$ cat src/rtl/p2s_pkg.sv
// Shared types and elaboration helpers for the p2s_stream serial frame transmitter.
package p2s_pkg;

    // Frame sequencer states.
    typedef enum logic [1:0] {
        ST_IDLE  = 2'd0,
        ST_CLEAR = 2'd1,
        ST_SHIFT = 2'd2,
        ST_LATCH = 2'd3
    } p2s_state_e;

    // Bit counter width: must hold 0..data_bits.
    function automatic int bit_cnt_width(input int data_bits);
        return $clog2(data_bits + 1);
    endfunction

    // Phase counter width: one full serial-clock period of 2*clk_div cycles.
    function automatic int div_cnt_width(input int clk_div);
        return (clk_div < 1) ? 1 : $clog2(2 * clk_div);
    endfunction

    // Parameter legality: a frame needs at least two bits and the divider at least one cycle.
    function automatic bit params_legal(input int data_bits, input int clk_div);
        return (data_bits >= 2) && (clk_div >= 1);
    endfunction

endpackage

$ cat src/rtl/p2s_tick.sv
// Serial-clock phase generator: counts one bit period of 2*CLK_DIV cycles and
// tells the sequencer where the next edge lands inside the bit.
module p2s_tick
    import p2s_pkg::*;
#(
    parameter int CLK_DIV = 2
) (
    input  logic clk,
    input  logic rst,
    input  logic en,
    input  logic clr,
    output logic bit_start,
    output logic s_clk_next,
    output logic half_end
);

    localparam int            CW       = div_cnt_width(CLK_DIV);
    localparam logic [CW-1:0] CNT_LAST = CW'(2 * CLK_DIV - 1);
    localparam logic [CW-1:0] CNT_HALF = CW'(CLK_DIV - 1);
    localparam logic [CW-1:0] CNT_ONE  = CW'(1);

    logic [CW-1:0] cnt_r;

    // Phase counter: wraps every bit period, cleared on every sequencer state change.
    always_ff @(posedge clk or posedge rst) begin
        if (rst) begin
            cnt_r <= '0;
        end else if (clr) begin
            cnt_r <= '0;
        end else if (en) begin
            if (cnt_r == CNT_LAST) begin
                cnt_r <= '0;
            end else begin
                cnt_r <= cnt_r + CNT_ONE;
            end
        end else begin
            cnt_r <= cnt_r;
        end
    end

    // The coming edge starts a new bit when the period is exhausted.
    assign bit_start  = (cnt_r == CNT_LAST);
    // s_clk is high for counts CLK_DIV..2*CLK_DIV-1, so look one count ahead.
    assign s_clk_next = (cnt_r >= CNT_HALF) && (cnt_r != CNT_LAST);
    // End of a CLK_DIV-long phase (used by CLEAR and LATCH).
    assign half_end   = (cnt_r == CNT_HALF);

endmodule

$ cat src/rtl/p2s_stream.sv
// Parallel-to-serial frame transmitter for chained 74HC164/595-style boards:
// optional chain clear, divided serial clock, MSB/LSB-first data, latch strobe.
module p2s_stream
    import p2s_pkg::*;
#(
    parameter int DATA_BITS   = 16,
    parameter int MSB_FIRST   = 1,
    parameter int CLK_DIV     = 2,
    parameter int CLEAR_FIRST = 1
) (
    input  logic                 clk,
    input  logic                 rst,
    input  logic                 start,
    input  logic [DATA_BITS-1:0] pdata,
    output logic                 ready,
    output logic                 done,
    output logic                 s_clk,
    output logic                 s_dat,
    output logic                 s_clrn,
    output logic                 s_latch
);

    localparam int            BW       = bit_cnt_width(DATA_BITS);
    localparam logic [BW-1:0] BIT_LAST = BW'(DATA_BITS - 1);
    localparam logic [BW-1:0] BIT_ONE  = BW'(1);

    if (!params_legal(DATA_BITS, CLK_DIV)) begin : g_bad_params
        $error("p2s_stream: DATA_BITS must be >= 2 and CLK_DIV >= 1");
    end

    p2s_state_e           state_r;
    p2s_state_e           state_s;
    logic [DATA_BITS-1:0] sh_r;
    logic [DATA_BITS-1:0] sh_s;
    logic [BW-1:0]        bit_cnt_r;
    logic [BW-1:0]        bit_cnt_s;
    logic                 accept_s;
    logic                 head_s;

    logic                 bit_start_s;
    logic                 s_clk_next_s;
    logic                 half_end_s;
    logic                 tick_en_s;
    logic                 tick_clr_s;

    logic                 ready_r,   ready_s;
    logic                 done_r,    done_s;
    logic                 s_clk_r,   s_clk_s;
    logic                 s_dat_r,   s_dat_s;
    logic                 s_clrn_r,  s_clrn_s;
    logic                 s_latch_r, s_latch_s;

    assign accept_s   = start && ready_r && (state_r == ST_IDLE);
    assign tick_en_s  = (state_r != ST_IDLE);
    assign tick_clr_s = (state_s != state_r) || (state_r == ST_IDLE);

    p2s_tick #(
        .CLK_DIV (CLK_DIV)
    ) u_tick (
        .clk        (clk),
        .rst        (rst),
        .en         (tick_en_s),
        .clr        (tick_clr_s),
        .bit_start  (bit_start_s),
        .s_clk_next (s_clk_next_s),
        .half_end   (half_end_s)
    );

    // Sequencer state register.
    always_ff @(posedge clk or posedge rst) begin
        if (rst) begin
            state_r <= ST_IDLE;
        end else begin
            state_r <= state_s;
        end
    end

    // Sequencer next-state logic.
    always_comb begin
        state_s = state_r;
        case (state_r)
            ST_IDLE: begin
                if (accept_s) begin
                    state_s = (CLEAR_FIRST != 0) ? ST_CLEAR : ST_SHIFT;
                end else begin
                    state_s = ST_IDLE;
                end
            end
            ST_CLEAR: begin
                if (half_end_s) begin
                    state_s = ST_SHIFT;
                end else begin
                    state_s = ST_CLEAR;
                end
            end
            ST_SHIFT: begin
                if (bit_start_s && (bit_cnt_r == BIT_LAST)) begin
                    state_s = ST_LATCH;
                end else begin
                    state_s = ST_SHIFT;
                end
            end
            ST_LATCH: begin
                if (half_end_s) begin
                    state_s = ST_IDLE;
                end else begin
                    state_s = ST_LATCH;
                end
            end
            default: begin
                state_s = ST_IDLE;
            end
        endcase
    end

    // Shift register and bit counter next values; the word is captured only on acceptance.
    always_comb begin
        sh_s      = sh_r;
        bit_cnt_s = bit_cnt_r;
        if (accept_s) begin
            sh_s      = pdata;
            bit_cnt_s = '0;
        end else if ((state_r == ST_SHIFT) && bit_start_s && (bit_cnt_r != BIT_LAST)) begin
            if (MSB_FIRST != 0) begin
                sh_s = {sh_r[DATA_BITS-2:0], 1'b0};
            end else begin
                sh_s = {1'b0, sh_r[DATA_BITS-1:1]};
            end
            bit_cnt_s = bit_cnt_r + BIT_ONE;
        end else begin
            sh_s      = sh_r;
            bit_cnt_s = bit_cnt_r;
        end
        head_s = (MSB_FIRST != 0) ? sh_s[DATA_BITS-1] : sh_s[0];
    end

    // Shift register and bit counter storage.
    always_ff @(posedge clk or posedge rst) begin
        if (rst) begin
            sh_r      <= '0;
            bit_cnt_r <= '0;
        end else begin
            sh_r      <= sh_s;
            bit_cnt_r <= bit_cnt_s;
        end
    end

    // Output values for the coming edge, derived from the state being entered.
    always_comb begin
        ready_s   = (state_s == ST_IDLE);
        done_s    = (state_r == ST_LATCH) && (state_s == ST_IDLE);
        s_clk_s   = (state_r == ST_SHIFT) && (state_s == ST_SHIFT) && s_clk_next_s;
        s_clrn_s  = (state_s != ST_CLEAR);
        s_latch_s = (state_s == ST_LATCH);
        if (state_s == ST_SHIFT) begin
            if ((state_r != ST_SHIFT) || bit_start_s) begin
                s_dat_s = head_s;
            end else begin
                s_dat_s = s_dat_r;
            end
        end else begin
            s_dat_s = 1'b0;
        end
    end

    // Output registers: every pin is driven straight from a flop.
    always_ff @(posedge clk or posedge rst) begin
        if (rst) begin
            ready_r   <= 1'b1;
            done_r    <= 1'b0;
            s_clk_r   <= 1'b0;
            s_dat_r   <= 1'b0;
            s_clrn_r  <= 1'b1;
            s_latch_r <= 1'b0;
        end else begin
            ready_r   <= ready_s;
            done_r    <= done_s;
            s_clk_r   <= s_clk_s;
            s_dat_r   <= s_dat_s;
            s_clrn_r  <= s_clrn_s;
            s_latch_r <= s_latch_s;
        end
    end

    assign ready   = ready_r;
    assign done    = done_r;
    assign s_clk   = s_clk_r;
    assign s_dat   = s_dat_r;
    assign s_clrn  = s_clrn_r;
    assign s_latch = s_latch_r;

endmodule

$ cat config.mk
export PLATFORM = ihp-sg13g2
export DESIGN_NAME = p2s_stream
export DESIGN_NICKNAME = d
export VERILOG_FILES = /design/src/rtl/p2s_pkg.sv /design/src/rtl/p2s_tick.sv /design/src/rtl/p2s_stream.sv
export SDC_FILE = /design/constraint.sdc
export NUM_CORES = 1
export LEC_CHECK = 0
export BUFFER_PORTS_ARGS = -buffer_cell sg13g2_buf_4
export CAP_MARGIN = 20
export CELL_PAD_IN_SITES_DETAIL_PLACEMENT = 1
export CELL_PAD_IN_SITES_GLOBAL_PLACEMENT = 2
export CORE_UTILIZATION = 38
export CTS_CLUSTER_SIZE = 7
export DETAILED_ROUTE_END_ITERATION = 8
export GPL_TIMING_DRIVEN = 0
export PLACE_DENSITY = 0.78
export SETUP_SLACK_MARGIN = 0.05
export SYNTH_ARGS = -nofsm -noshare
export SYNTH_HDL_FRONTEND = slang
export SYNTH_HIERARCHICAL = 1
export SYNTH_SLANG_ARGS = --single-unit
$ cat constraint.sdc
create_clock -name clk -period 1.3 [get_ports clk]
set_input_delay 0.13 -clock clk [delete_from_list [all_inputs] [get_ports clk]]
set_output_delay 0.13 -clock clk [all_outputs]
set_load 0.01 [all_outputs]
==> results by group, run 1 <==
Routing
  – Via count: ~1,300
  – Routed wire length: approximately 5700 um
  – 1st-pass router iterations: 4
  – Residual DRC: 0
  – DRT iter0 DRCs: between 60 and 70
  – Post-DRT Antenna Nets: 0
  – WL per Instance: approximately 26 um
  – Drt via density: a little under 6

Flow run
  – Maxcap violations: 0

Clocking
  – Worst-Skew Late Latency: approximately 0.22 ns
  – Root Buffer: buf_4
  – CTS tree: built
  – H-tree depth: 3
  – # clock sinks: 31
  – Register clock-pin slew on the reported worst setup and hold paths: 0.04 ns
  – Bufs on Longest Clock Path: 2
  – Hold Buf Count CTS: 0
  – TritonCTS Buffers: 9

Hold path
  – Hold depth: 3
  – Classification of the worst-slack hold path: primary input to flop

Die
  – I/O pins: 25
  – DIE AREA: about 15,000 um^2
  – Core footprint: around 7100 um^2
  – Std cell rows: 22
  – Starting Density: 39.6%
  – Die X: 121 um
  – Chip height: 121 um
  – Tap cell count: 0

Final layout
  – Synthesis-to-layout area growth: 26.8%
  – Number of diodes: 0
  – Non-filler cells, final: approximately 220
  – Fin nets: between 200 and 250
  – Most common cell after layout, fill and taps aside: buf_4
  – Util after Layout: approximately half
  – Commonest non-fill, non-tap cells in the layout: buf_4, dfrbpq_1, inv_1, buf_1, o21ai_1
  – Share of cells above drive strength 1: approximately 23%

Logic synthesis
  – Top_reg_cell synth: dfrbpq_1
  – Post-synthesis register bit count: 31
  – Post-Syn Area: ~2800 um^2
  – Unique masters post-synth: 28
  – Cell accounting for the most synthesized area: dfrbpq_1
  – Synth Net Count: approximately 180
  – Cells after Synth: approximately 160
  – Area contributors post-synth: dfrbpq_1, a21o_1, o21ai_1, nand3_1, inv_1
  – Seq/Total Area, Yosys: between 50% and 60%
  – Synth top area share: between 50 and 60%
  – Syn_area_per_cell: 17.1 um^2
  – Yosys warning total: 4

Worst setup path
  – Crit path launch type: flop
  – Buf/Inv on CP: 4
  – Top delay family on crit path: simple AND/OR/NAND/NOR gates
  – Crit path depth: 9
  – Worst setup path class: flop to flop
  – Crit path capture type: flop
  – Critical Path AT: 1.31 ns
  – Crit-path max cell delay: 0.19 ns
  – R2R cell count: 9
  – Slowest CP cell: dfrbpq_2
  – Worst path required time: 1.41 ns
  – CP Max Fanout: 8
  – Critical path, cell by cell: and2_2 > nand3b_1 > a21o_1 > buf_8 > and2_1 > buf_8 > buf_16 > buf_16 > a21o_1

Outcome
  – Status: complete, no violations

STA
  – Fmax: between 800 and 900 MHz
  – Pins over their fanout limit: 0
  – Minimum clock period: about 1.2 ns
  – Rel. slew slack: 90.3%
  – Final setup TNS: 0 ns
  – Number of setup violations in the final report: 0
  – Final Hold Viols: 0
  – RSZ-0062 raised after global routing: no
  – Final period utilization: just over 90%
  – Pins Over Slew Limit: 0
  – Slew at the pin with the worst max-slew slack: about 0.24 ns
  – Minimum hold slack: 0.0975 ns
  – Clock skew: just under 0.005 ns

Pwr
  – VDD IR-drop max: roughly 0.0065 V
  – Cell Pwr Density: just under 1000 nW/um^2
  – Leakage: 219 nW

GRT
  – Largest net degree at the start of global routing: 9
  – Initial antenna violation count: 0
  – First-pass GRT wire length: a little over 9000 um
  – Total gr overflow: 0
  – Vias in the first global route: 1,393
  – Total track usage: between 5 and 6%

Place
  – DP HPWL: roughly 4200 um
  – RePlAce Congestion: around 0.5
  – Port Buffers: 24
  – Placed cells: 200
[layout make-up]
cell class              instances  area, um^2
repair buffers                 48         579
clock buffers                   9         131
inverters                      21         114
fillers                       490        3540
flip-flops and latches         31        1520
plain buffers                   7         140
multi-input cells             105        1070
clock inverters                 1        5.44
[cell families (layout without fill, tap and decap cells)]
| kind of cell | after synthesis | count (layout) | synth area share (%) |
|---|---|---|---|
| AO/OA/AOI/OAI | 41 | 41 | 15.4 |
| XOR/XNOR | 3 | 3 | 1.55 |
| multiplexers | 3 | 3 | 1.94 |
| buffers and inverters | 28 | 86 | 7.94 |
| flip-flops | 31 | 31 | 54.0 |
| AND/OR/NAND/NOR | 58 | 58 | 19.2 |
[power by group]
| group | internal (W) | switching [W] |
|---|---|---|
| registers | 0.00184 | 0.000150 |
| logic | 0.000533 | 0.000471 |
| clock network | 0.000255 | 0.000227 |
| total | 0.00263 | 0.000848 |
[flip-flops by register name, indices dropped and copies added (netlist names)]
signal and cells:
sh_r 16, bit_cnt_r 5, state_r 2, u_tick/cnt_r 2
done 1, ready 1, s_clk 1, s_clrn 1
s_dat 1, s_latch 1
[timing repair]
action	in CTS	in global routing
resized for setup	20	2
pin swaps	5	2
endpoints found under the setup margin	19	18
setup buffers	10	4
[cell usage after synthesis, drive strengths merged, types with 5 or more instances]
master	n
and2	5
nor2	7
nand3	18
buf	7
o21ai	19
nand2	9
inv	21
a21oi	5
a21o	15
dfrbpq	31
nor2b	9
[metrics by stage]
stage          worst slack (ns)  total power [W]  instance area [um^2]
6_report                 0.0989          0.00348                  3570
5_1_grt                  0.0284          0.00368                  3570
4_1_cts                  0.0106          0.00356                  3610
3_5_place_dp             -0.382          0.00290                  3250
3_3_place_gp             0.0135          0.00282                  3160
2_1_floorplan             0.137          0.00256                  2810
[worst paths after layout]
| kind | start | endpoint | slack (ns) |
|---|---|---|---|
| max | u_tick/cnt_r[0] | sh_r[3] | 0.1 |
| min | pdata[0] | sh_r[0] | 0.1 |
| max reg2reg | u_tick/cnt_r[0] | sh_r[3] | 0.1 |
| min reg2reg | bit_cnt_r[4] | bit_cnt_r[4] | 0.29 |
| max in group asynchronous | rst | sh_r[7] | 0.77 |
| min in group asynchronous | rst | u_tick/cnt_r[0] | 0.14 |
[tightest hold or removal path, stage by stage]
cell and delay [ns]:
buf_4 0.06, inv_1 0.03, o21ai_1 0.06
[routing by layer]
metal,vias up,global-route usage (%),wire length [um]
Metal5,-,0,0
Metal4,0,0,71
Metal3,12,8.49,2340
Metal2,588,16.0,3280
Metal1,696,-,-
Power figures use the tool's default switching activity.
==> run 2, diff against run 1 <==
--- a/config.mk
+++ b/config.mk
@@ -9,6 +9,7 @@
 export CAP_MARGIN = 20
 export CELL_PAD_IN_SITES_DETAIL_PLACEMENT = 1
 export CELL_PAD_IN_SITES_GLOBAL_PLACEMENT = 2
+export CORE_ASPECT_RATIO = 0.8
 export CORE_UTILIZATION = 38
 export CTS_CLUSTER_SIZE = 7
 export DETAILED_ROUTE_END_ITERATION = 8
==> run 2 against run 1 <==
Against the previous run:
- non-clock buffer count up 2
- count of clock-buffer cells in the layout unchanged
- final cell count up 0.90%
- via count up 0.15%
- total power up 0.75%
- register-to-register slack better by 0.02 ns
- design area up 1.5%
- sequential power about the same
- utilization up 2.6 points
- clock skew down 0.00061 ns
- routed wire length up 1.9%
- global-route usage up 0.12 points
- critical endpoint is now sh_r[10]
==> results by group, run 2 (synthesis gave the netlist of run 1 again) <==
Clocking
  – Hold Buf Count CTS: 0 (unchanged)
  – Bufs on Longest Clock Path: 2 (unchanged)
  – H-tree depth: 3 (unchanged)
  – Worst-Skew Late Latency: 0.22 ns (about the same)
  – Register clock-pin slew on the reported worst setup and hold paths: 0.04 ns (about the same)
  – TritonCTS Buffers: 9 (unchanged)
  – Root Buffer: buf_4 (unchanged)
  – CTS tree: built (unchanged)
  – # clock sinks: 31 (unchanged)

Worst setup path
  – Internal reg-to-reg setup slack: 0.12 ns (was 0.1 ns)
  – Crit path capture type: flop (unchanged)
  – R2R cell count: 9 (unchanged)
  – Worst setup path class: flop to flop (unchanged)
  – Worst r2r src: u_tick/cnt_r[1] (was u_tick/cnt_r[0])
  – Worst path required time: 1.40 ns (was 1.41 ns)
  – Crit path launch type: flop (unchanged)
  – Critical Path AT: 1.28 ns (was 1.31 ns)
  – Reg-to-Reg End: sh_r[10] (was sh_r[3])
  – CP Max Fanout: 8 (unchanged)

STA
  – Final period utilization: 90.6% (was 92.4%)
  – Rel. slew slack: 90.6% (was 90.3%)
  – Minimum hold slack: 0.0871 ns (was 0.0975 ns)
  – Clock skew: 0.00421 ns (was 0.00482 ns)
  – RSZ-0062 raised after global routing: yes (was no)
  – Pins over their fanout limit: 0 (unchanged)
  – Fmax: 849 MHz (was 833 MHz)
  – Final worst setup slack: 0.122 ns (was 0.0989 ns)
  – Minimum clock period: 1.18 ns (was 1.20 ns)
  – Final Hold Viols: 0 (unchanged)
  – Number of setup violations in the final report: 0 (unchanged)
  – Slew at the pin with the worst max-slew slack: 0.235 ns (was 0.243 ns)
  – Pins Over Slew Limit: 0 (unchanged)

Routing
  – DR WL Metal3: 2370 um (was 2340 um)
  – Residual DRC: 0 (unchanged)
  – Drt via density: 5.79 (was 5.84)
  – DRT iter0 DRCs: 30 (was 61)
  – 1st-pass router iterations: 4 (unchanged)
  – Post-DRT Antenna Nets: 0 (unchanged)
  – Via count: 1,298 (was 1,296)
  – Metal2 wire length: 3320 um (was 3280 um)
  – DR WL Metal4: 102 um (was 71 um)
  – WL per Instance: 25.9 um (was 25.6 um)
  – Routed wire length: 5800 um (was 5690 um)

Final layout
  – Fin nets: 244 (was 242)
  – Number of diodes: 0 (unchanged)
  – Synthesis-to-layout area growth: 28.6% (was 26.8%)
  – Fin area: 3620 um^2 (was 3570 um^2)
  – Largest registers: sh_r x16, bit_cnt_r x5 (unchanged)
  – Most flops, register: sh_r (unchanged)
  – Share of cells above drive strength 1: 24.1% (was 23.0%)
  – Commonest non-fill, non-tap cells in the layout: buf_4, dfrbpq_1, buf_1, inv_1, o21ai_1 (was buf_4, dfrbpq_1, inv_1, buf_1, o21ai_1)
  – Max reg flops: 16 (unchanged)
  – Most common cell after layout, fill and taps aside: buf_4 (unchanged)

Pwr
  – VDD IR-drop max: 0.00853 V (was 0.00645 V)
  – Leakage: 204 nW (was 219 nW)
  – Cell Pwr Density: 968 nW/um^2 (was 975 nW/um^2)

Hold path
  – Worst hold endpoint: sh_r[0] (unchanged)
  – Classification of the worst-slack hold path: primary input to flop (unchanged)
  – Hold wc startpoint: pdata[0] (unchanged)
  – Hold depth: 3 (unchanged)

Die
  – Core footprint: 6860 um^2 (was 7110 um^2)
  – I/O pins: 25 (unchanged)
  – Starting Density: 41.0% (was 39.6%)
  – Die X: 131 um (was 121 um)
  – Std cell rows: 19 (was 22)
  – Tap cell count: 0 (unchanged)
  – Chip height: 112 um (was 121 um)
  – DIE AREA: 14,700 um^2 (was 14,600 um^2)

Flow run
  – Maxcap violations: 0 (unchanged)

GRT
  – First-pass GRT wire length: 9510 um (was 9140 um)
  – Total track usage: 6.03% (was 5.91%)
  – Largest net degree at the start of global routing: 9 (unchanged)
  – Total gr overflow: 0 (unchanged)
  – Initial antenna violation count: 0 (unchanged)
  – Vias in the first global route: 1,443 (was 1,393)

Place
  – DP Worst Slack: -0.370 ns (was -0.382 ns)
  – DP HPWL: 4300 um (was 4180 um)
  – RePlAce Congestion: 0.460 (was 0.501)
  – Placed cell area: 3250 um^2 (unchanged)
  – Port Buffers: 24 (unchanged)

Outcome
  – Status: complete, no violations (unchanged)
[run 2: changes by cell type in the layout (fill, tap and decap cells not counted), sizes merged]
cell  before  now
buf       64   66
[run 2: where the power goes]
part | switching (W) | internal, W | total [W]
Clock | 0.000231 | 0.000255 | 0.000487
Sequential | 0.000155 | 0.00184 | 0.00200
Combinational | 0.000476 | 0.000546 | 0.00102
[run 2: metal layers]
| metal | vias up | global-route usage, % | share of wire (%) |
|---|---|---|---|
| Metal3 | 14 | 9.14 | 41 |
| Metal5 | - | 0 | 0 |
| Metal2 | 586 | 15.9 | 57 |
| Metal1 | 698 | - | - |
| Metal4 | 0 | 0.0987 | 1.8 |
[run 2: area by class of cell]
| class | instances | area (um^2) |
|---|---|---|
| buffer | 7 | 156 |
| timing repair buffer | 50 | 601 |
| multi-input combinational | 105 | 1090 |
| sequential | 31 | 1520 |
| clock buffer | 9 | 131 |
| inverter | 21 | 114 |
| fill | 466 | 3240 |
| clock inverter | 1 | 5.44 |
[run 2: what timing repair did]
action                     CTS  global route
setup buffers               16             3
setup endpoints to repair   19            21
pin swaps                   11             4
gates cloned                 0             0
resized for setup           26             3
[run 2: critical path, stage by stage (launching register included)]
cell      delay, ns
dfrbpq_2       0.20
and2_2         0.11
nand3b_1       0.11
a21o_1         0.15
buf_8          0.09
and2_1         0.08
buf_8          0.08
buf_16         0.07
buf_16         0.07
a21o_1         0.11
[run 2: worst max path at each step]
stage                         start  endpoint  slack, ns  depth (start not counted)
floorplan           u_tick/cnt_r[0]  sh_r[10]       0.14                          8
global placement    u_tick/cnt_r[0]  sh_r[12]      0.009                          8
detailed placement  u_tick/cnt_r[0]  sh_r[10]      -0.37                         10
CTS                      state_r[1]  sh_r[10]       0.01                         11
global route        u_tick/cnt_r[1]  sh_r[10]       0.05                          9
finish              u_tick/cnt_r[1]  sh_r[10]       0.12                          9
[run 2: stage by stage]
| step | power [W] | TNS (ns) | std cells | utilization (%) |
|---|---|---|---|---|
| floorplan | 0.00256 | 0 | 164 | - |
| global placement | 0.00281 | 0 | 188 | 46.1 |
| detailed placement | 0.00290 | -4.44 | 200 | 47.3 |
| CTS | 0.00357 | 0 | 225 | 53.8 |
| global route | 0.00370 | 0 | 224 | 52.7 |
| finish | 0.00350 | 0 | 224 | 52.7 |
==> run 3, diff against run 2 <==
--- a/config.mk
+++ b/config.mk
@@ -5,12 +5,13 @@
 export SDC_FILE = /design/constraint.sdc
 export NUM_CORES = 1
 export LEC_CHECK = 0
+export ABC_AREA = 1
 export BUFFER_PORTS_ARGS = -buffer_cell sg13g2_buf_4
-export CAP_MARGIN = 20
+export CAP_MARGIN = 40
 export CELL_PAD_IN_SITES_DETAIL_PLACEMENT = 1
 export CELL_PAD_IN_SITES_GLOBAL_PLACEMENT = 2
 export CORE_ASPECT_RATIO = 0.8
-export CORE_UTILIZATION = 38
+export CORE_UTILIZATION = 37
 export CTS_CLUSTER_SIZE = 7
 export DETAILED_ROUTE_END_ITERATION = 8
 export GPL_TIMING_DRIVEN = 0
==> run 3 against run 2 <==
Against the previous run:
- non-clock buffer count fell by 11
- global-route usage fell by 0.94 points
- via count fell by 11%
- sequential power fell by 38%
- fmax rose by 1.2%
- die area fell by 3.7%
- critical path depth rose by 1
- sequential share of layout area rose by 4.8 points
==> results by group, run 3 <==
Pwr
  – Cell Pwr Density: 546 nW/um^2 (was 968 nW/um^2)
  – VDD IR-drop max: 0.00354 V (was 0.00853 V)
  – Leakage: 215 nW (was 204 nW)

STA
  – Minimum hold slack: 0.0784 ns (was 0.0871 ns)
  – Fmax: 859 MHz (was 849 MHz)
  – Number of setup violations in the final report: 0 (unchanged)
  – Minimum clock period: 1.16 ns (was 1.18 ns)
  – Final Hold Viols: 0 (unchanged)
  – Clock skew: 0.00357 ns (was 0.00421 ns)
  – Pins Over Slew Limit: 0 (unchanged)
  – Final worst setup slack: 0.136 ns (was 0.122 ns)
  – RSZ-0062 raised after global routing: no (was yes)
  – Rel. slew slack: 90.2% (was 90.6%)
  – Slew at the pin with the worst max-slew slack: 0.246 ns (was 0.235 ns)
  – Final period utilization: 89.6% (was 90.6%)
  – Pins over their fanout limit: 0 (unchanged)

Place
  – RePlAce Congestion: 0.445 (was 0.460)
  – Port Buffers: 24 (unchanged)
  – DP Worst Slack: -0.165 ns (was -0.370 ns)
  – DP HPWL: 3740 um (was 4300 um)

Final layout
  – Number of diodes: 0 (unchanged)
  – Most flops, register: sh_r (unchanged)
  – Max reg flops: 16 (unchanged)
  – Most common cell after layout, fill and taps aside: buf_4 (unchanged)
  – # fillers: 467 (was 466)
  – Largest registers: sh_r x16, bit_cnt_r x5 (unchanged)
  – Synthesis-to-layout area growth: 25.4% (was 28.6%)
  – Commonest non-fill, non-tap cells in the layout: buf_4, inv_1, dfrbpq_1, o21ai_1 (was buf_4, dfrbpq_1, buf_1, inv_1, o21ai_1)
  – Share of cells above drive strength 1: 31.2% (was 24.1%)
  – Fin nets: 225 (was 244)

Logic synthesis
  – Commonest cells post-synth: dfrbpq_1, inv_1, o21ai_1 (unchanged)
  – Top_reg_cell synth: dfrbpq_1 (unchanged)
  – Synth top area share: 58.5% (was 54.0%)
  – Unique masters post-synth: 21 (was 28)
  – Yosys warning total: 4 (unchanged)
  – Syn_area_per_cell: 17.0 um^2 (was 17.1 um^2)
  – Seq/Total Area, Yosys: 58.5% (was 54.0%)
  – Most frequent cell after synthesis: dfrbpq_1 (unchanged)
  – Cell accounting for the most synthesized area: dfrbpq_1 (unchanged)
  – Cells after Synth: 153 (was 164)
  – Post-Syn Area: 2600 um^2 (was 2810 um^2)
  – Area contributors post-synth: dfrbpq_1, o21ai_1, a22oi_1, inv_1, nand2_1 (was dfrbpq_1, a21o_1, o21ai_1, nand3_1, inv_1)
  – Synth Net Count: 172 (was 183)
  – Post-synthesis register bit count: 31 (unchanged)

Die
  – Tap cell count: 0 (unchanged)
  – Die X: 129 um (was 131 um)
  – I/O pins: 25 (unchanged)
  – Starting Density: 38.8% (was 41.0%)
  – Core footprint: 6690 um^2 (was 6860 um^2)
  – Chip height: 110 um (was 112 um)
  – Std cell rows: 19 (unchanged)
  – DIE AREA: 14,100 um^2 (was 14,700 um^2)

Clocking
  – TritonCTS Buffers: 9 (unchanged)
  – Worst-Skew Late Latency: 0.22 ns (about the same)
  – CTS tree: built (unchanged)
  – Register clock-pin slew on the reported worst setup and hold paths: 0.04 ns (about the same)
  – # clock sinks: 31 (unchanged)
  – Bufs on Longest Clock Path: 2 (unchanged)
  – Root Buffer: buf_4 (unchanged)
  – H-tree depth: 3 (unchanged)

Worst setup path
  – Crit path capture type: flop (unchanged)
  – Crit path launch type: flop (unchanged)
  – Worst path required time: 1.39 ns (was 1.40 ns)
  – CP Max Fanout: 8 (unchanged)
  – Worst setup path class: flop to flop (unchanged)
  – Critical Path AT: 1.25 ns (was 1.28 ns)

GRT
  – Total track usage: 5.09% (was 6.03%)
  – Initial antenna violation count: 0 (unchanged)
  – Total gr overflow: 0 (unchanged)
  – First-pass GRT wire length: 7850 um (was 9510 um)
  – Vias in the first global route: 1,264 (was 1,443)
  – Largest net degree at the start of global routing: 9 (unchanged)

Flow run
  – Maxcap violations: 0 (unchanged)

Routing
  – Routed wire length: 4940 um (was 5800 um)
  – DRT iter0 DRCs: 26 (was 30)
  – Residual DRC: 0 (unchanged)
  – Via count: 1,149 (was 1,298)
  – Post-DRT Antenna Nets: 0 (unchanged)
  – Drt via density: 5.60 (was 5.79)
  – 1st-pass router iterations: 4 (unchanged)
  – WL per Instance: 24.1 um (was 25.9 um)

Hold path
  – Classification of the worst-slack hold path: primary input to flop (unchanged)

Outcome
  – Status: complete, no violations (unchanged)
[run 3: metrics by stage]
stage	area [um^2]	total power, W	util [%]	setup TNS, ns	instances
finish	3260	0.00178	48.7	0	205
global route	3260	0.00183	48.7	0	205
CTS	3160	0.00179	47.3	0	196
detailed placement	3010	0.00131	45.0	-1.25	186
global placement	2940	0.00130	44.0	0	177
floorplan	2600	0.00127	-	0	153
[run 3: layout make-up]
class | count | area, um^2 | share of cell area, %
multi-input combinational | 88 | 836 | 25.7
clock buffer | 9 | 131 | 4.01
inverter | 30 | 171 | 5.24
clock inverter | 1 | 5.44 | 0.167
timing repair buffer | 42 | 515 | 15.8
sequential | 31 | 1530 | 46.9
buffer | 4 | 70.8 | 2.17
[run 3: logic make-up after synthesis]
kind of cell	Yosys count	synth area share (%)
compound gates	38	14.3
xor+xnor	2	1.12
buf+inv	34	9.30
flops	31	58.5
simple gates	48	16.8
[run 3: final timing paths]
| check | startpoint | endpoint | slack, ns | depth (start not counted) |
|---|---|---|---|---|
| max | u_tick/cnt_r[1] | bit_cnt_r[0] | 0.14 | 10 |
| min | pdata[0] | sh_r[0] | 0.08 | 3 |
| max reg2reg | u_tick/cnt_r[1] | bit_cnt_r[0] | 0.14 | 10 |
| min reg2reg | bit_cnt_r[4] | bit_cnt_r[4] | 0.28 | 2 |
| max in group asynchronous | rst | sh_r[11] | 0.63 | 4 |
| min in group asynchronous | rst | u_tick/cnt_r[0] | 0.13 | 2 |
[run 3: metal layers]
layer / up-vias / wire length [um] / GRT usage [%]
Metal5: - / 0 / 0
Metal2: 512 / 2710 / 12.1
Metal3: 4 / 2210 / 8.55
Metal4: 0 / 14 / 0
Metal1: 633 / - / -
[run 3: timing repair]
item	CTS	global route
pin swaps	0	3
endpoints found under the setup margin	12	11
gates cloned	0	0
setup buffers	0	9
hold buffers	0	0
gates resized for setup	8	7
[run 3: critical path, stage by stage, from the launching register on]
cell and delay [ns]:
dfrbpq_2 0.21, nand2_1 0.05, inv_1 0.04, nor2b_2 0.14, nand2_2 0.09, buf_4 0.12, inv_2 0.06, buf_8 0.08
buf_4 0.11, nand3_1 0.09, o21ai_1 0.05
[run 3: report_power, final]
part,internal [W],switching (W),total (W)
Clock,0.000255,0.000227,0.000482
Sequential,0.00125,0,0.00125
Combinational,0.0000271,0.0000179,0.0000450
